===== config.mk =====
export PLATFORM = ihp-sg13g2
export DESIGN_NAME = fxp_accumulator_flat
export DESIGN_NICKNAME = d
export VERILOG_FILES = /design/src/rtl/fxp_pkg.sv /design/src/rtl/fxp_accumulator_if.sv /design/src/rtl/fxp_sat_add.sv /design/src/rtl/fxp_accumulator.sv /design/src/flat_wrapper.sv
export SDC_FILE = /design/constraint.sdc
export NUM_CORES = 1
export LEC_CHECK = 0
export BUFFER_PORTS_ARGS = -buffer_cell sg13g2_buf_2
export CORE_MARGIN = 24
export CORE_UTILIZATION = 62
export CTS_BUF_LIST = sg13g2_buf_16
export CTS_CLUSTER_SIZE = 6
export DETAILED_ROUTE_END_ITERATION = 12
export PLACE_DENSITY = 0.9
export SYNTH_ARGS = -nofsm -noshare
export SYNTH_HDL_FRONTEND = slang
export SYNTH_HIERARCHICAL = 1
export SYNTH_SLANG_ARGS = --single-unit

===== constraint.sdc =====
create_clock -name clk -period 4.5 [get_ports clk]
set_clock_uncertainty 0.15 [all_clocks]
set_input_delay 0.675 -clock clk [delete_from_list [all_inputs] [get_ports clk]]
set_output_delay 0.675 -clock clk [all_outputs]
set_load 0.02 [all_outputs]

===== src/rtl/fxp_pkg.sv =====
// ---------------------------------------------------------------------------
// fxp_pkg
// Shared fixed-point definitions for the Execution-stage reduction datapath.
// The default format is Q8.8. The accumulator and adder arithmetic do not
// depend on where the binary point sits.
// ---------------------------------------------------------------------------
package fxp_pkg;

    localparam int FXP_DATA_WIDTH = 16;
    localparam int FXP_FRAC_BITS  = 8;
    localparam int FXP_MAX_COUNT  = 16;

    typedef logic signed [FXP_DATA_WIDTH-1:0] fxp_t;

    // Saturation limits for the default word width.
    localparam fxp_t FXP_MAX = {1'b0, {(FXP_DATA_WIDTH-1){1'b1}}};
    localparam fxp_t FXP_MIN = {1'b1, {(FXP_DATA_WIDTH-1){1'b0}}};

    typedef enum logic [1:0] {
        IDLE  = 2'd0,
        ACCUM = 2'd1,
        HOLD  = 2'd2
    } acc_state_t;

endpackage


===== src/rtl/fxp_accumulator_if.sv =====
// ---------------------------------------------------------------------------
// fxp_accumulator_if
// Element stream in and reduction result out. Both directions use a
// valid/ready handshake.
//   in_valid/in_ready/in_data/in_last : element stream into the accumulator
//   out_valid/out_ready               : result handshake toward the consumer
//   out_data/out_n/out_v/out_z        : saturated sum and its N/V/Z flags
//   out_count                         : elements folded into this result
// The master modport belongs to the producer/consumer side. The slave
// modport belongs to the accumulator.
// ---------------------------------------------------------------------------
interface fxp_accumulator_if #(
    parameter int DATA_WIDTH = 16,
    parameter int CNT_W      = 5
);
    logic                  in_valid;
    logic                  in_ready;
    logic [DATA_WIDTH-1:0] in_data;
    logic                  in_last;
    logic                  out_valid;
    logic                  out_ready;
    logic [DATA_WIDTH-1:0] out_data;
    logic                  out_n;
    logic                  out_v;
    logic                  out_z;
    logic [CNT_W-1:0]      out_count;

    modport master (
        output in_valid, in_data, in_last, out_ready,
        input  in_ready, out_valid, out_data, out_n, out_v, out_z, out_count
    );

    modport slave (
        input  in_valid, in_data, in_last, out_ready,
        output in_ready, out_valid, out_data, out_n, out_v, out_z, out_count
    );
endinterface


===== src/rtl/fxp_sat_add.sv =====
// ---------------------------------------------------------------------------
// fxp_sat_add
// Combinational signed addition that saturates to the representable range.
// Other lanes can reuse it.
//   i_a, i_b : signed operands
//   o_sum    : a+b clamped to [most negative, most positive]
//   o_ovf    : high when the true sum did not fit and o_sum was clamped
// ---------------------------------------------------------------------------
module fxp_sat_add
    import fxp_pkg::*;
#(
    parameter int W = FXP_DATA_WIDTH
) (
    input  logic [W-1:0] i_a,
    input  logic [W-1:0] i_b,
    output logic [W-1:0] o_sum,
    output logic         o_ovf
);
    localparam logic [W-1:0] SAT_MAX = {1'b0, {(W-1){1'b1}}};
    localparam logic [W-1:0] SAT_MIN = {1'b1, {(W-1){1'b0}}};

    logic [W:0] w_wide;

    // Sign-extend both operands by one bit so the sum cannot wrap.
    assign w_wide = {i_a[W-1], i_a} + {i_b[W-1], i_b};

    // The result overflowed when the extra sign bit disagrees with the
    // top bit of the W-bit result. The extra bit then holds the true sign.
    assign o_ovf = w_wide[W] ^ w_wide[W-1];

    // NOTE: every path assigns o_sum, so no latch is inferred.
    always_comb begin
        o_sum = w_wide[W-1:0];
        if (o_ovf) begin
            o_sum = w_wide[W] ? SAT_MIN : SAT_MAX;
        end
    end
endmodule


===== src/rtl/fxp_accumulator.sv =====
// ---------------------------------------------------------------------------
// fxp_accumulator
// Sequential saturating accumulator. It folds a burst of signed fixed-point
// elements into one sum and holds that sum, with N/V/Z flags, until the
// consumer accepts it.
//   clk : rising-edge clock
//   rst : asynchronous, active-high reset
//   bus : fxp_accumulator_if.slave (element stream in, result out)
// A beat is the last beat of a burst when in_last is high, or when it is
// the MAX_COUNT-th element of the burst.
// ---------------------------------------------------------------------------
module fxp_accumulator
    import fxp_pkg::*;
#(
    parameter int DATA_WIDTH = FXP_DATA_WIDTH,
    parameter int FRAC_BITS  = FXP_FRAC_BITS,
    parameter int MAX_COUNT  = FXP_MAX_COUNT,
    parameter int CNT_W      = $clog2(MAX_COUNT + 1)
) (
    input  logic                 clk,
    input  logic                 rst,
    fxp_accumulator_if.slave     bus
);
    // The binary point does not affect the arithmetic. It only has to lie
    // inside the word.
    if (FRAC_BITS < 0 || FRAC_BITS >= DATA_WIDTH) begin : g_bad_frac_bits
        $error("fxp_accumulator: FRAC_BITS must lie within DATA_WIDTH");
    end

    acc_state_t            r_state;
    logic [DATA_WIDTH-1:0] r_acc;
    logic                  r_v;
    logic [CNT_W-1:0]      r_count;

    logic                  r_out_valid;
    logic [DATA_WIDTH-1:0] r_out_data;
    logic                  r_out_n;
    logic                  r_out_v;
    logic                  r_out_z;
    logic [CNT_W-1:0]      r_out_count;

    logic                  w_in_ready;
    logic                  w_accept;
    logic                  w_last;
    logic [DATA_WIDTH-1:0] w_sum;
    logic                  w_ovf;
    logic                  w_v_next;
    logic [CNT_W-1:0]      w_count_next;

    fxp_sat_add #(
        .W (DATA_WIDTH)
    ) u_sat_add (
        .i_a   (r_acc),
        .i_b   (bus.in_data),
        .o_sum (w_sum),
        .o_ovf (w_ovf)
    );

    // rst gates in_ready directly. The block then refuses elements for as
    // long as rst is high, and accepts them as soon as rst is released.
    assign w_in_ready   = !rst && (r_state != HOLD);
    assign w_accept     = bus.in_valid && w_in_ready;
    assign w_last       = bus.in_last || (r_count == CNT_W'(MAX_COUNT - 1));
    assign w_v_next     = r_v | w_ovf;
    assign w_count_next = r_count + CNT_W'(1);

    // NOTE: sequential state uses non-blocking assignments only. Every
    // register then samples pre-edge values, whatever order the lines are in.
    always_ff @(posedge clk or posedge rst) begin
        if (rst) begin
            r_state     <= IDLE;
            r_acc       <= '0;
            r_v         <= 1'b0;
            r_count     <= '0;
            r_out_valid <= 1'b0;
            r_out_data  <= '0;
            r_out_n     <= 1'b0;
            r_out_v     <= 1'b0;
            r_out_z     <= 1'b0;
            r_out_count <= '0;
        end else begin
            case (r_state)
                // r_acc is zero in IDLE, so IDLE and ACCUM share the update.
                IDLE, ACCUM: begin
                    if (w_accept) begin
                        r_acc   <= w_sum;
                        r_v     <= w_v_next;
                        r_count <= w_count_next;
                        if (w_last) begin
                            r_state     <= HOLD;
                            r_out_valid <= 1'b1;
                            r_out_data  <= w_sum;
                            r_out_n     <= w_sum[DATA_WIDTH-1];
                            r_out_v     <= w_v_next;
                            r_out_z     <= (w_sum == '0);
                            r_out_count <= w_count_next;
                        end else begin
                            r_state <= ACCUM;
                        end
                    end
                end
                HOLD: begin
                    if (bus.out_ready) begin
                        r_state     <= IDLE;
                        r_acc       <= '0;
                        r_v         <= 1'b0;
                        r_count     <= '0;
                        r_out_valid <= 1'b0;
                        r_out_data  <= '0;
                        r_out_n     <= 1'b0;
                        r_out_v     <= 1'b0;
                        r_out_z     <= 1'b0;
                        r_out_count <= '0;
                    end
                end
                default: r_state <= IDLE;
            endcase
        end
    end

    assign bus.in_ready  = w_in_ready;
    assign bus.out_valid = r_out_valid;
    assign bus.out_data  = r_out_data;
    assign bus.out_n     = r_out_n;
    assign bus.out_v     = r_out_v;
    assign bus.out_z     = r_out_z;
    assign bus.out_count = r_out_count;
endmodule


===== src/flat_wrapper.sv =====
// flat-port wrapper written by rule: the top's interface ports become plain ports
module fxp_accumulator_flat import fxp_pkg::*;
#(
    parameter int DATA_WIDTH = FXP_DATA_WIDTH,
    parameter int FRAC_BITS  = FXP_FRAC_BITS,
    parameter int MAX_COUNT  = FXP_MAX_COUNT,
    parameter int CNT_W      = $clog2(MAX_COUNT + 1)
)
  (clk, rst, bus_in_valid, bus_in_data, bus_in_last, bus_out_ready, bus_in_ready, bus_out_valid, bus_out_data, bus_out_n, bus_out_v, bus_out_z, bus_out_count);
  fxp_accumulator_if #(.DATA_WIDTH(DATA_WIDTH), .CNT_W(CNT_W)) bus_i ();
  input  logic clk;
  input  logic rst;
  input wire logic [$bits(bus_i.in_valid)-1:0] bus_in_valid;
  input wire logic [$bits(bus_i.in_data)-1:0] bus_in_data;
  input wire logic [$bits(bus_i.in_last)-1:0] bus_in_last;
  input wire logic [$bits(bus_i.out_ready)-1:0] bus_out_ready;
  output wire logic [$bits(bus_i.in_ready)-1:0] bus_in_ready;
  output wire logic [$bits(bus_i.out_valid)-1:0] bus_out_valid;
  output wire logic [$bits(bus_i.out_data)-1:0] bus_out_data;
  output wire logic [$bits(bus_i.out_n)-1:0] bus_out_n;
  output wire logic [$bits(bus_i.out_v)-1:0] bus_out_v;
  output wire logic [$bits(bus_i.out_z)-1:0] bus_out_z;
  output wire logic [$bits(bus_i.out_count)-1:0] bus_out_count;
  assign bus_i.in_valid = bus_in_valid;
  assign bus_i.in_data = bus_in_data;
  assign bus_i.in_last = bus_in_last;
  assign bus_i.out_ready = bus_out_ready;
  assign bus_in_ready = bus_i.in_ready;
  assign bus_out_valid = bus_i.out_valid;
  assign bus_out_data = bus_i.out_data;
  assign bus_out_n = bus_i.out_n;
  assign bus_out_v = bus_i.out_v;
  assign bus_out_z = bus_i.out_z;
  assign bus_out_count = bus_i.out_count;
  fxp_accumulator #(.DATA_WIDTH(DATA_WIDTH), .FRAC_BITS(FRAC_BITS), .MAX_COUNT(MAX_COUNT), .CNT_W(CNT_W)) u_core (.clk(clk), .rst(rst), .bus(bus_i));
endmodule

# After elaboration in Yosys (flattened, before gate mapping)
# Index checks and enable logic that the tools add are counted.
[word_totals]
regBits = 49
inputBits = 21
output_inout_bits = 26
word_cells = 65
[classes]
n_addsub = 2
eq_ne = 7
muxes = 33
n_bitwise = 2
n_reduce_logical = 11
[op_table]
columns = ["operator", "count"]
rows = [
  ["$mux W16", 6],
  ["$pmux W16 S2", 2],
  ["$mux W5", 4],
  ["$pmux W5 S2", 2],
  ["$add A16 B16 Y17", 1],
  ["$logic_not A16 Y1", 1],
  ["$mux W1", 10],
  ["$pmux W1 S2", 5],
  ["$mux W2", 3],
  ["$add A5 B1 Y5 const B", 1],
  ["$eq A5 B4 Y1 const B", 1],
  ["$ne A2 B1 Y1 const B", 2],
  ["$ne A2 B2 Y1 const B", 2],
  ["$pmux W2 S2", 1],
  ["$reduce_and A4 Y1", 1],
  ["$reduce_and A3 Y1", 1],
  ["$eq A2 B1 Y1 const B", 1],
  ["$eq A2 B2 Y1 const B", 1],
  ["$logic_and A1 B1 Y1", 2],
  ["$logic_not A2 Y1", 1],
  ["$reduce_and A2 Y1", 1],
  ["$reduce_bool A2 Y1", 1],
  ["$reduce_or A2 Y1", 1],
  ["$logic_not A1 Y1", 1],
  ["3 further kinds", 3],
]

# Logic depth before layout (Yosys ltp)
# Gate-level depths: netlist of run 1.
[logic_depth]
ltp_word = 7
ltp_mapped = 16
mapped_depth_nobuf = 14

# Modules after synthesis
# The synthesis of run 1 kept the hierarchy.
[by_module_without_submodules]
columns = ["module", "n_inst", "cells_per_inst", "area_per_inst_um2", "seq_area_each_um2"]
rows = [
  ["fxp_accumulator", 1, 171, 3913.6, 2351.5],
  ["fxp_sat_add", 1, 138, 1478.6, 0.0],
]

# Worst setup path before layout of run 1
# OpenSTA, ideal clock, no wires.
[synth_timing]
path_type = "input port to flip-flop"
startpoint = "input port bus_in_data[0]"
endpoint = "register u_core.r_out_z (netlist: u_core/bus.out_z)"
setup_ns = 0.119
arrival_time_ns = 2.619
required_ns = 4.231
slack_ns = 1.612
path_stages = 16
n_path_buf = 2
cell_sequence = "a21o_1 > a221oi_1 > nor4_2 > o21ai_1 > a221oi_1 > nor3_2 > a221oi_1 > o21ai_1 > and4_1 > buf_4 > buf_8 > o21ai_1 > nor4_1 > nand3_1 > nor3_1 > mux2_1"
[synth_between]
elab_chain_cells = 7
elab_cells_between_ends = 8
classes_between = "1 x add/sub; 5 x mux; 1 x bitwise; 1 x reduce/logical"
[synth_rtl]
columns = ["item", "line_no", "text"]
rows = [
  ["start: declaration", "flat_wrapper.sv:14", "input wire logic [$bits(bus_i.in_data)-1:0] bus_in_data;"],
  ["$add A16 B16 Y17 *", "fxp_sat_add.sv:25", "assign w_wide = {i_a[W-1], i_a} + {i_b[W-1], i_b};"],
  ["$mux W16 / $xor A1 B1 Y1 (equally long branches)", "fxp_sat_add.sv:35, fxp_sat_add.sv:29", ""],
  ["$mux W16 *", "fxp_sat_add.sv:34", "if (o_ovf) begin"],
  ["via u_core.w_sum[13]", "fxp_accumulator.sv:45", "logic [DATA_WIDTH-1:0] w_sum;"],
  ["$logic_not A16 Y1 *", "fxp_accumulator.sv:95", "r_out_z <= (w_sum == '0);"],
  ["$mux W1 *", "fxp_accumulator.sv:89", "if (w_last) begin"],
  ["$mux W1 *", "fxp_accumulator.sv:85", "if (w_accept) begin"],
  ["$pmux W1 S2 *", "fxp_accumulator.sv:82", "case (r_state)"],
  ["end signal: assignment", "fxp_accumulator.sv:95", ""],
  ["end: declaration", "fxp_accumulator.sv:39", "logic r_out_z;"],
]
# Mark *: on every way through the listed nets, which the timed path passes. The rest lies on a longest branch. The select of a mux whose other input is x is not followed.
# A chain may end at the register's enable or synchronous reset.

# Worst setup path in the final report of run 1
# Ends and elaborated chain as after synthesis.

==> results of run 1 <==
## logic make-up after synthesis
logic type,count (synthesis),synth area share
buffers and inverters,25,0.0538
and+or+nand+nor,94,0.161
muxes,39,0.131
AOI/OAI and AO/OA,73,0.138
xor gates and xnor gates,30,0.0808
DFF,48,0.436
## worst min path at each step
stage                                     startpoint                               end  slack, ps  depth (start not counted)
global route        u_core/bus.out_valid$_DFFE_PP0P_  u_core/bus.out_valid$_DFFE_PP0P_        170                          2
global placement              u_core/r_v$_DFFE_PP0P_            u_core/r_v$_DFFE_PP0P_        130                          2
detailed placement            u_core/r_v$_DFFE_PP0P_            u_core/r_v$_DFFE_PP0P_        150                          2
CTS                           u_core/r_v$_DFFE_PP0P_            u_core/r_v$_DFFE_PP0P_        150                          2
finish              u_core/bus.out_valid$_DFFE_PP0P_  u_core/bus.out_valid$_DFFE_PP0P_        160                          2
floorplan                     u_core/r_v$_DFFE_PP0P_            u_core/r_v$_DFFE_PP0P_        110                          2
## flip-flops by register name, indices dropped and copies added, names as in the netlist
name	count
u_core/bus.out_data	16
u_core/r_acc	16
u_core/bus.out_count	5
u_core/r_count	5
u_core/r_state	2
u_core/bus.out_v	1
u_core/bus.out_valid	1
u_core/bus.out_z	1
u_core/r_v	1
## worst max-delay path, stage by stage
cell and delay, ps:
buf_2 80, a21o_1 140, a221oi_1 210, nor4_2 110
o21ai_1 130, a221oi_1 150, nor3_2 160, a221oi_1 150
o21ai_1 200, and4_1 310, buf_1 210, o21ai_1 130
nor4_1 250, nand3_1 170, nor3_1 150, mux2_1 130
## report_power, final
part	switching, W	internal [W]	total, W
Clock	0.000120	0.000290	0.000410
Sequential	0.000110	0.000841	0.000951
Combinational	0.000414	0.000383	0.000797
## cells in the mapped netlist
master    number
nand2b_1      14
buf_8          2
and2_1        17
nand2_1       10
xor2_1         5
o21ai_1       36
or3_1          1
buf_16         2
dfrbpq_1      48
or2_2          1
nor2b_2        1
nor2_1        18
nor3_2         1
buf_4          3
or3_2          1
nor2b_1        3
xnor2_1       25
nand3_1        7
a21o_1        12
nor3_1         6
a22oi_1        5
or4_1          1
buf_1          6
or2_1          5
nor4_1         3
nor4_2         1
a221oi_1       5
inv_1         12
mux2_1        39
and4_1         2
a21oi_1       15
and3_1         2
## stage by stage
stage | hold slack [ps] | util | setup slack [ps]
2_1_floorplan | 115 | - | 1610
3_3_place_gp | 125 | 0.676 | 1260
3_5_place_dp | 146 | 0.676 | 1030
4_1_cts | 153 | 0.724 | 1110
5_1_grt | 169 | 0.724 | 863
6_report | 155 | 0.724 | 1050
## layer usage
layer   routed length (um)  vias to the layer above  global-route usage
Metal1                   -                     1245                   -
Metal2                5060                     1078               0.175
Metal3                4280                       66               0.106
Metal4                 334                        4                   0
Metal5                  19                        -                   0
## cell type report
type / count / area [sq um]
inverters: 12 / 65.3
flip-flops and latches: 48 / 2350
clock buffers: 9 / 408
repair buffers: 63 / 541
multi-input cells: 236 / 2750
fillers: 379 / 2330
==> key figures, run 1 <==
Outcome
  • Status: finished clean

Critical path
  • Critical Path Sink Type: flop
  • Crit path capture: u_core/bus.out_z$_DFFE_PP0P_
  • Worst EP arrival: between 3000 and 4000 ps
  • Startpoint class of the critical path: input port
  • Reg2reg start: u_core/r_acc[0]$_DFFE_PP0P_
  • Setup CP Type: input port to flop
  • Worst Path Required: 4390 ps
  • Largest fanout on the critical path: 8
  • Reg2reg setup slack: about 1400 ps
  • Reg2reg path depth: 15
  • R2R Path End: u_core/bus.out_z$_DFFE_PP0P_
  • Worst setup path startpoint: bus_in_data[0]

Global routing
  • Largest net degree at the start of global routing: 9
  • Total Routing Usage GR: 0.0682
  • Vias in the first global route: between 2,000 and 2,500
  • Global-route wire length before repair: 15,400 um
  • Initial antenna violation count: 0
  • Total gr overflow: 0

STA
  • Post-Route Setup TNS: 0 ps
  • Crit share post-route: 0.767
  • Max Clk Rate: approximately 0.29 GHz
  • Minimum clock period: 3450 ps
  • Max-fanout violation count: 0
  • Setup-failing EPs final: 0
  • Worst slew pin tran: between 300 and 400 ps
  • Slew Limit Fails: 0
  • Slew margin rel.: 0.870
  • RSZ-0062 raised after global routing: false
  • Final hold vios: 0

Place
  • Buffers on Ports: between 40 and 50
  • Inst Count DP: between 300 and 400
  • Hpwl dp: between 7000 and 8000 um
  • Placed Area: ~5700 sq um
  • RD Place Congestion: ~0.52

Yosys
  • Synthesized instance count: about 300
  • Post-Syn Nets: 330
  • Cell taking the most area after synthesis: dfrbpq_1
  • Netlist cell types: 32
  • Seq/Total Area, Yosys: 0.436
  • Yosys reg bits: 48
  • Post-synth top area share: 0.436
  • Syn avg cell area: between 15 and 20 sq um
  • Yosys warns: 5
  • Synth area leaders: dfrbpq_1, mux2_1, xnor2_1
  • Synthesized area: roughly 5400 sq um

Finish
  • Most frequent cells in the layout: dfrbpq_1, buf_2, mux2_1
  • Share of cells above drive strength 1: 0.163
  • Final instance area: slightly above 6000 sq um
  • Area grow syn2layout: 13.4%
  • Post-layout instance count excluding filler cells: between 300 and 400
  • Final net count: ~390
  • ANT cells: 0
  • Commonest non-fill, non-tap cell in the layout: dfrbpq_1

Detailed routing
  • Post-route ant nets: 0
  • Drt via density: ~6.5
  • Drt first-iter violations: 194
  • Drt pass-1 iters: 4
  • Remaining DRCs: 0
  • Routed wire length per instance: between 20 and 30 um
  • Routed WL: just under 10,000 um
  • Via count: around 2,400

Floorplanning
  • Tap cells: 0
  • Die Width: 141 um
  • DIE HEIGHT: between 100 and 150 um
  • Starting density of the core: 0.638
  • Placeable Area: roughly 8400 sq um
  • Site row count: 24
  • Die area: 20,000 sq um
  • I/O Pins: 47

Hold path
  • Worst hold path class: flop to flop

Power and ir drop
  • Peak supply drop: ~2600 uV
  • Pwr/cell area: 353 nW/um^2
  • Total power: 0.00216 W
  • P_leak: between 150 and 200 nW

CTS
  • Clock Latency Late Sink: roughly 160 ps
  • Clk sinks: 48
  • Post-CTS sizing: 0
  • Level count of the clock H-tree: 3
  • Hold bufs inserted after CTS: 0
  • Root buffer cell: buf_16
  • Max Root-Sink Buffers: 2
  • TritonCTS clock tree: built
  • # Post-CTS Setup Buffers: 0
  • Worst-path clk slew: 20 ps
  • TritonCTS Buffers: 9

Job
  • # Max-Cap Violations: 0
No activity file was read; power rests on OpenSTA's default activity.
==> run 2, diff against run 1 <==
--- a/config.mk
+++ b/config.mk
@@ -7,11 +7,11 @@
 export LEC_CHECK = 0
 export BUFFER_PORTS_ARGS = -buffer_cell sg13g2_buf_2
 export CORE_MARGIN = 24
-export CORE_UTILIZATION = 62
+export CORE_UTILIZATION = 52
 export CTS_BUF_LIST = sg13g2_buf_16
 export CTS_CLUSTER_SIZE = 6
 export DETAILED_ROUTE_END_ITERATION = 12
-export PLACE_DENSITY = 0.9
+export PLACE_DENSITY = 0.81
 export SYNTH_ARGS = -nofsm -noshare
 export SYNTH_HDL_FRONTEND = slang
 export SYNTH_HIERARCHICAL = 1
==> constraint.sdc (replaced) <==
create_clock -name clk -period 2.97 [get_ports clk]
set_clock_uncertainty 0.15 [all_clocks]
set_input_delay 0.4455 -clock clk [delete_from_list [all_inputs] [get_ports clk]]
set_output_delay 0.4455 -clock clk [all_outputs]
set_load 0.02 [all_outputs]
==> run 2 against run 1 <==
Effect of this change:
- cell count is 1.1% higher
- register-to-register slack worse by 1100 ps
- via count barely moved
- worst setup slack got worse by 850 ps
- critical path depth unchanged
- power increased by 53%
- critical endpoint unchanged
- largest power group unchanged
- highest routed layer is now Metal4
==> key figures, run 2 (same netlist as run 1, synthesis figures left out) <==
STA
  • Slew margin rel.: 0.860 (was 0.870)
  • Post-Route Setup TNS: 0 ps (unchanged)
  • Slew Limit Fails: 0 (unchanged)
  • Setup-failing EPs final: 0 (unchanged)
  • Worst slew pin tran: 350 ps (was 325 ps)
  • Final hold vios: 0 (unchanged)
  • Crit share post-route: 0.932
  • Final worst setup slack: 202 ps (was 1050 ps)
  • Minimum clock period: 2770 ps
  • Max-fanout violation count: 0 (unchanged)
  • RSZ-0062 raised after global routing: false (unchanged)
  • Max Clk Rate: 0.361 GHz

CTS
  • TritonCTS clock tree: built (unchanged)
  • Level count of the clock H-tree: 3 (unchanged)
  • Root buffer cell: buf_16 (unchanged)
  • Max Root-Sink Buffers: 2 (unchanged)
  • Clock Latency Late Sink: 160 ps (about the same)
  • Hold bufs inserted after CTS: 0 (unchanged)
  • Worst-path clk slew: 20 ps (about the same)
  • TritonCTS Buffers: 9 (unchanged)
  • Clk sinks: 48 (unchanged)

Global routing
  • Grt peak-use layer: Metal2 (unchanged)
  • Initial antenna violation count: 0 (unchanged)
  • Metal2 Resource Use GR: 0.153 (was 0.175)
  • Metal3 Track Usage GR: 0.0985 (was 0.106)
  • Total gr overflow: 0 (unchanged)
  • Vias in the first global route: 2,498 (was 2,413)
  • Routing usage on Metal4: 0.00208 (was 0)
  • Total Routing Usage GR: 0.0618 (was 0.0682)
  • Global-route wire length before repair: 15,600 um (was 15,400 um)
  • Largest net degree at the start of global routing: 9 (unchanged)

Critical path
  • Levels on crit path: 16 (unchanged)
  • Worst path top cell family by delay: compound AO/OA/AOI/OAI gates (was simple AND/OR/NAND/NOR gates)
  • Crit path buffers/inverters: 2 (unchanged)
  • Worst EP arrival: 2660 ps (was 3340 ps)
  • Cell Chain, Critical Path: buf_2, a21o_1, a221oi_1, nor4_2, o21ai_1, a221oi_1, nor3_2, a221oi_1, o21ai_1, and4_1, buf_2, o21ai_1, nor4_1, nand3_1, nor3_1, mux2_1 (was buf_2, a21o_1, a221oi_1, nor4_2, o21ai_1, a221oi_1, nor3_2, a221oi_1, o21ai_1, and4_1, buf_1, o21ai_1, nor4_1, nand3_1, nor3_1, mux2_1)
  • Worst Path Required: 2860 ps (was 4390 ps)
  • Critical Path Sink Type: flop (unchanged)
  • Setup CP Type: input port to flop (unchanged)
  • Max incr delay on CP: 210 ps (was 310 ps)
  • Startpoint class of the critical path: input port (unchanged)
  • Reg2reg path depth: 15 (unchanged)
  • Worst setup path startpoint: bus_in_data[0] (unchanged)
  • Reg2reg start: u_core/r_acc[0]$_DFFE_PP0P_ (unchanged)
  • Largest fanout on the critical path: 8 (unchanged)
  • Slowest stage cell, crit path: and4_1 (unchanged)

Power and ir drop
  • Peak supply drop: 4180 uV (was 2630 uV)
  • Pwr/cell area: 535 nW/um^2 (was 353 nW/um^2)
  • P_leak: 280 nW (was 189 nW)

Floorplanning
  • Placeable Area: 10,000 sq um (was 8450 sq um)
  • Tap cells: 0 (unchanged)
  • Starting density of the core: 0.539 (was 0.638)
  • Site row count: 26 (was 24)
  • Die Width: 150 um (was 141 um)
  • Die area: 22,500 sq um (was 20,000 sq um)
  • DIE HEIGHT: 150 um (was 141 um)
  • I/O Pins: 47 (unchanged)

Detailed routing
  • Remaining DRCs: 0 (unchanged)
  • Drt first-iter violations: 155 (was 194)
  • Post-route ant nets: 0 (unchanged)
  • Routed WL: 9840 um (was 9700 um)
  • Via count: 2,391 (was 2,393)
  • Drt pass-1 iters: 4 (unchanged)
  • Drt via density: 6.43 (was 6.50)
  • Routed wire length per instance: 26.5 um (was 26.3 um)

Finish
  • Final instance area: 6180 sq um (was 6120 sq um)
  • Share of cells above drive strength 1: 0.177 (was 0.163)
  • Post-layout instance count excluding filler cells: 372 (was 368)
  • Area grow syn2layout: 14.6% (was 13.4%)
  • ANT cells: 0 (unchanged)
  • Final net count: 395 (was 391)
  • Most frequent cells in the layout: buf_2, dfrbpq_1, mux2_1 (was dfrbpq_1, buf_2, mux2_1)
  • Commonest non-fill, non-tap cell in the layout: buf_2 (was dfrbpq_1)

Place
  • Inst Count DP: 362 (was 359)
  • Buffers on Ports: 46 (unchanged)
  • Placed Area: 5750 sq um (was 5710 sq um)
  • RD Place Congestion: 0.524 (was 0.518)
  • Hpwl dp: 7950 um (was 7720 um)
  • Dpl ws: 40.0 ps (was 1030 ps)

Hold path
  • Min-Delay Startpoint: u_core/bus.out_valid$_DFFE_PP0P_ (unchanged)
  • Worst hold path class: flop to flop (unchanged)
  • Depth of the worst hold-timing path: 2 (unchanged)

Outcome
  • Status: finished clean (unchanged)

Job
  • # Max-Cap Violations: 0 (unchanged)
==> run 2: area by class of cell <==
class / instances / area (sq um)
fill: 522 / 3820
multi-input combinational: 236 / 2760
sequential: 48 / 2350
inverter: 12 / 65.3
clock buffer: 9 / 408
timing repair buffer: 67 / 591
==> run 2: through the flow <==
step	util	power, W	hold WS [ps]
2_1_floorplan	-	0.00233	115
3_3_place_gp	0.575	0.00262	127
3_5_place_dp	0.575	0.00266	137
4_1_cts	0.616	0.00331	144
5_1_grt	0.618	0.00349	181
6_report	0.618	0.00330	143
==> run 2: worst register-to-register path, delay by kind of cell (launching register included) <==
family / cells / stage delay, ps
AOI/OAI and AO/OA: 7 / 1040
DFF: 1 / 210
muxes: 1 / 120
buffers and inverters: 1 / 130
and+or+nand+nor: 6 / 850
==> run 2: what timing repair did <==
item / 4_1_cts / 5_1_grt
resized for setup: 0 / 3
setup buffers: 0 / 1
endpoints found under the setup margin: 0 / 1
==> run 2: metal layers <==
| metal | wire length, um | vias to the layer above |
|---|---|---|
| Metal4 | 257 | 0 |
| Metal1 | - | 1245 |
| Metal5 | 0 | - |
| Metal3 | 4320 | 44 |
| Metal2 | 5260 | 1102 |
==> run 2: worst paths after layout <==
check,to,slack (ps)
min in group asynchronous,u_core/r_count[4]$_DFFE_PP0P_,460
min,u_core/bus.out_valid$_DFFE_PP0P_,140
max reg2reg,u_core/bus.out_z$_DFFE_PP0P_,340
max in group asynchronous,u_core/r_acc[6]$_DFFE_PP0P_,1620
max,u_core/bus.out_z$_DFFE_PP0P_,200
min reg2reg,u_core/bus.out_valid$_DFFE_PP0P_,140
==> run 2: power breakdown <==
group | total, W | switching (W) | internal (W)
registers | 0.00144 | 0.000168 | 0.00127
logic | 0.00123 | 0.000632 | 0.000599
clock network | 0.000630 | 0.000190 | 0.000440
==> run 3, diff against run 2 <==
--- a/config.mk
+++ b/config.mk
@@ -7,11 +7,12 @@
 export LEC_CHECK = 0
 export BUFFER_PORTS_ARGS = -buffer_cell sg13g2_buf_2
 export CORE_MARGIN = 24
-export CORE_UTILIZATION = 52
+export CORE_UTILIZATION = 25
 export CTS_BUF_LIST = sg13g2_buf_16
 export CTS_CLUSTER_SIZE = 6
 export DETAILED_ROUTE_END_ITERATION = 12
-export PLACE_DENSITY = 0.81
+export GPL_TIMING_DRIVEN = 0
+export PLACE_DENSITY = 0.46
 export SYNTH_ARGS = -nofsm -noshare
 export SYNTH_HDL_FRONTEND = slang
 export SYNTH_HIERARCHICAL = 1
==> run 3 against run 2 <==
Effect of this change:
- the flow now finishes with violations (setup timing)
- core utilization fell by 29 points
- sequential power about the same
- clock power up 3%
- final area increased by 13%
- critical endpoint unchanged
==> key figures, run 3 (same netlist as run 1, synthesis figures left out) <==
Outcome
  • Status: finished, violations left (was finished clean)
  • Failing checks: setup timing

Global routing
  • Total Routing Usage GR: 0.0434 (was 0.0618)
  • Total gr overflow: 0 (unchanged)
  • Vias in the first global route: 2,643 (was 2,498)
  • Initial antenna violation count: 0 (unchanged)
  • Global-route wire length before repair: 18,500 um (was 15,600 um)
  • Largest net degree at the start of global routing: 9 (unchanged)

Floorplanning
  • DIE HEIGHT: 195 um (was 150 um)
  • Starting density of the core: 0.256 (was 0.539)
  • Die area: 38,000 sq um (was 22,500 sq um)
  • Tap cells: 0 (unchanged)
  • Site row count: 38 (was 26)
  • Die Width: 195 um (was 150 um)
  • Placeable Area: 21,000 sq um (was 10,000 sq um)
  • I/O Pins: 47 (unchanged)

CTS
  • Level count of the clock H-tree: 3 (unchanged)
  • Root buffer cell: buf_16 (unchanged)
  • Clock Latency Late Sink: 170 ps (was 160 ps)
  • Worst-path clk slew: 20 ps (about the same)
  • TritonCTS clock tree: built (unchanged)
  • TritonCTS Buffers: 9 (unchanged)
  • Hold bufs inserted after CTS: 0 (unchanged)
  • Max Root-Sink Buffers: 2 (unchanged)
  • Clk sinks: 48 (unchanged)

Detailed routing
  • Uppermost layer routed: Metal5 (was Metal4)
  • Post-route ant nets: 0 (unchanged)
  • Via count: 2,697 (was 2,391)
  • Remaining DRCs: 0 (unchanged)
  • Drt via density: 6.13 (was 6.43)
  • Metal3 routed WL: 5700 um (was 4320 um)
  • Metal4 routed wirelength: 377 um (was 257 um)
  • Metal2 WL: 6630 um (was 5260 um)
  • Routed wire length per instance: 28.9 um (was 26.5 um)
  • Routed WL: 12,700 um (was 9840 um)
  • Drt pass-1 iters: 4 (unchanged)
  • Drt first-iter violations: 108 (was 155)

Power and ir drop
  • Peak supply drop: 5650 uV (was 4180 uV)
  • Pwr/cell area: 507 nW/um^2 (was 535 nW/um^2)
  • P_leak: 918 nW (was 280 nW)
  • P_int: 0.00246 W (was 0.00231 W)
  • Sequential Power Share: 0.409 (was 0.437)
  • Clock network fraction of total power: 0.183 (was 0.191)
  • Switch Pwr: 0.00107 W (was 0.000990 W)
  • Switching share of power: 0.304 (was 0.300)
  • Comb pwr share: 0.407 (was 0.373)

Critical path
  • Crit-path most repeated cell: buf_1
  • Largest fanout on the critical path: 3 (was 8)
  • Startpoint class of the critical path: input port (unchanged)
  • Setup CP Type: input port to flop (unchanged)
  • Reg2reg start: u_core/r_acc[0]$_DFFE_PP0P_ (unchanged)
  • Worst Path Required: 2860 ps (about the same)
  • Worst EP arrival: 2870 ps (was 2660 ps)
  • Reg2reg setup slack: 70 ps (was 340 ps)
  • Slowest stage cell, crit path: nor4_2 (was and4_1)
  • Reg2reg path depth: 29 (was 15)
  • Max incr delay on CP: 170 ps (was 210 ps)
  • Critical Path Sink Type: flop (unchanged)
  • R2R Path End: u_core/bus.out_z$_DFFE_PP0P_ (unchanged)
  • Crit path buffers/inverters: 22 (was 2)
  • Worst path top cell family by delay: buffers and inverters (was compound AO/OA/AOI/OAI gates)

STA
  • Worst slew pin tran: 281 ps (was 350 ps)
  • Minimum clock period: 2980 ps (was 2770 ps)
  • Setup-failing EPs final: 1 (was 0)
  • Slew Limit Fails: 0 (unchanged)
  • RSZ-0062 raised after global routing: true (was false)
  • Crit share post-route: 1.00 (was 0.932)
  • Max-fanout violation count: 0 (unchanged)
  • Final worst setup slack: -11.4 ps (was 202 ps)
  • Max Clk Rate: 0.335 GHz (was 0.361 GHz)
  • Slew margin rel.: 0.888 (was 0.860)
  • Final hold vios: 0 (unchanged)

Finish
  • Commonest non-fill, non-tap cell in the layout: buf_1 (was buf_2)
  • Fill count: 1,403 (was 522)
  • Share of cells above drive strength 1: 0.173 (was 0.177)
  • ANT cells: 0 (unchanged)
  • Most frequent cells in the layout: buf_1, dfrbpq_1, buf_2 (was buf_2, dfrbpq_1, mux2_1)
  • Area grow syn2layout: 29.5% (was 14.6%)
  • Post-layout instance count excluding filler cells: 440 (was 372)
  • Final net count: 463 (was 395)

Hold path
  • Min-Delay Startpoint: u_core/r_v$_DFFE_PP0P_ (was u_core/bus.out_valid$_DFFE_PP0P_)
  • Depth of the worst hold-timing path: 2 (unchanged)
  • Worst hold path class: flop to flop (unchanged)
  • WHS Endpoint: u_core/r_v$_DFFE_PP0P_ (was u_core/bus.out_valid$_DFFE_PP0P_)

Place
  • Buffers on Ports: 46 (unchanged)
  • Hpwl dp: 9490 um (was 7950 um)
  • Inst Count DP: 373 (was 362)
  • RD Place Congestion: 0.485 (was 0.524)
  • Dpl ws: -447 ps (was 40.0 ps)

Job
  • # Max-Cap Violations: 0 (unchanged)
## run 3: cell types whose count changed in the layout (fill, tap and decap cells not counted), sizes merged
cell and delta:
buf +68
## run 3: tightest hold or removal path: stages, from the launching register on
cell,delay (ps)
dfrbpq_1,180
inv_1,30
a22oi_1,40
## run 3: per-layer routing
metal / vias to the layer above / global-route usage
Metal1: 1383 / -
Metal2: 1239 / 0.107
Metal4: 2 / 0.000344
Metal5: - / 0
Metal3: 73 / 0.0701
## run 3: final cells by class
cell class              count  area [sq um]  area share
plain buffers              13           265      0.0379
clock buffers               9           408      0.0585
inverters                  12          65.3     0.00936
multi-input cells         236          2800       0.402
flip-flops and latches     48          2350       0.337
repair buffers            122          1090       0.156
## run 3: power groups by stage
stage / clock, W / combinational [W] / sequential, W
3_3_place_gp: 0 / 0.00122 / 0.00145
2_1_floorplan: 0 / 0.000839 / 0.00149
3_5_place_dp: 0 / 0.00124 / 0.00145
6_report: 0.000649 / 0.00144 / 0.00145
4_1_cts: 0.000655 / 0.00131 / 0.00145
5_1_grt: 0.000678 / 0.00159 / 0.00148
## run 3: metrics by stage
| step | hold WS (ps) | utilization | TNS (ps) | instance area (sq um) | total power [W] |
|---|---|---|---|---|---|
| after floorplan | 115 | - | 0 | 5390 | 0.00233 |
| after detailed placement | 132 | 0.282 | -938 | 5940 | 0.00269 |
| after global routing | 161 | 0.332 | -196 | 6980 | 0.00374 |
| after CTS | 139 | 0.310 | 0 | 6510 | 0.00342 |
| final | 140 | 0.332 | -11.4 | 6980 | 0.00354 |
| after global placement | 126 | 0.276 | -223 | 5810 | 0.00267 |
## run 3: worst max path at each step
stage / start / end / slack, ps / cells after the start
final: bus_in_data[0] / u_core/bus.out_z$_DFFE_PP0P_ / -10 / 30
after global routing: bus_in_data[0] / u_core/bus.out_z$_DFFE_PP0P_ / -200 / 30
after CTS: bus_in_data[0] / u_core/bus.out_z$_DFFE_PP0P_ / 0.02 / 18
after detailed placement: bus_in_data[0] / u_core/bus.out_z$_DFFE_PP0P_ / -450 / 18
after global placement: bus_in_data[0] / u_core/bus.out_z$_DFFE_PP0P_ / -220 / 17
after floorplan: bus_in_data[0] / u_core/bus.out_z$_DFFE_PP0P_ / 310 / 16
## run 3: repair_timing
item                                    4_1_cts  5_1_grt
pin swaps                                    11       23
gates resized for setup                       5       16
hold endpoints to repair                      0        0
endpoints found under the setup margin        1        1
setup buffers                                19       42
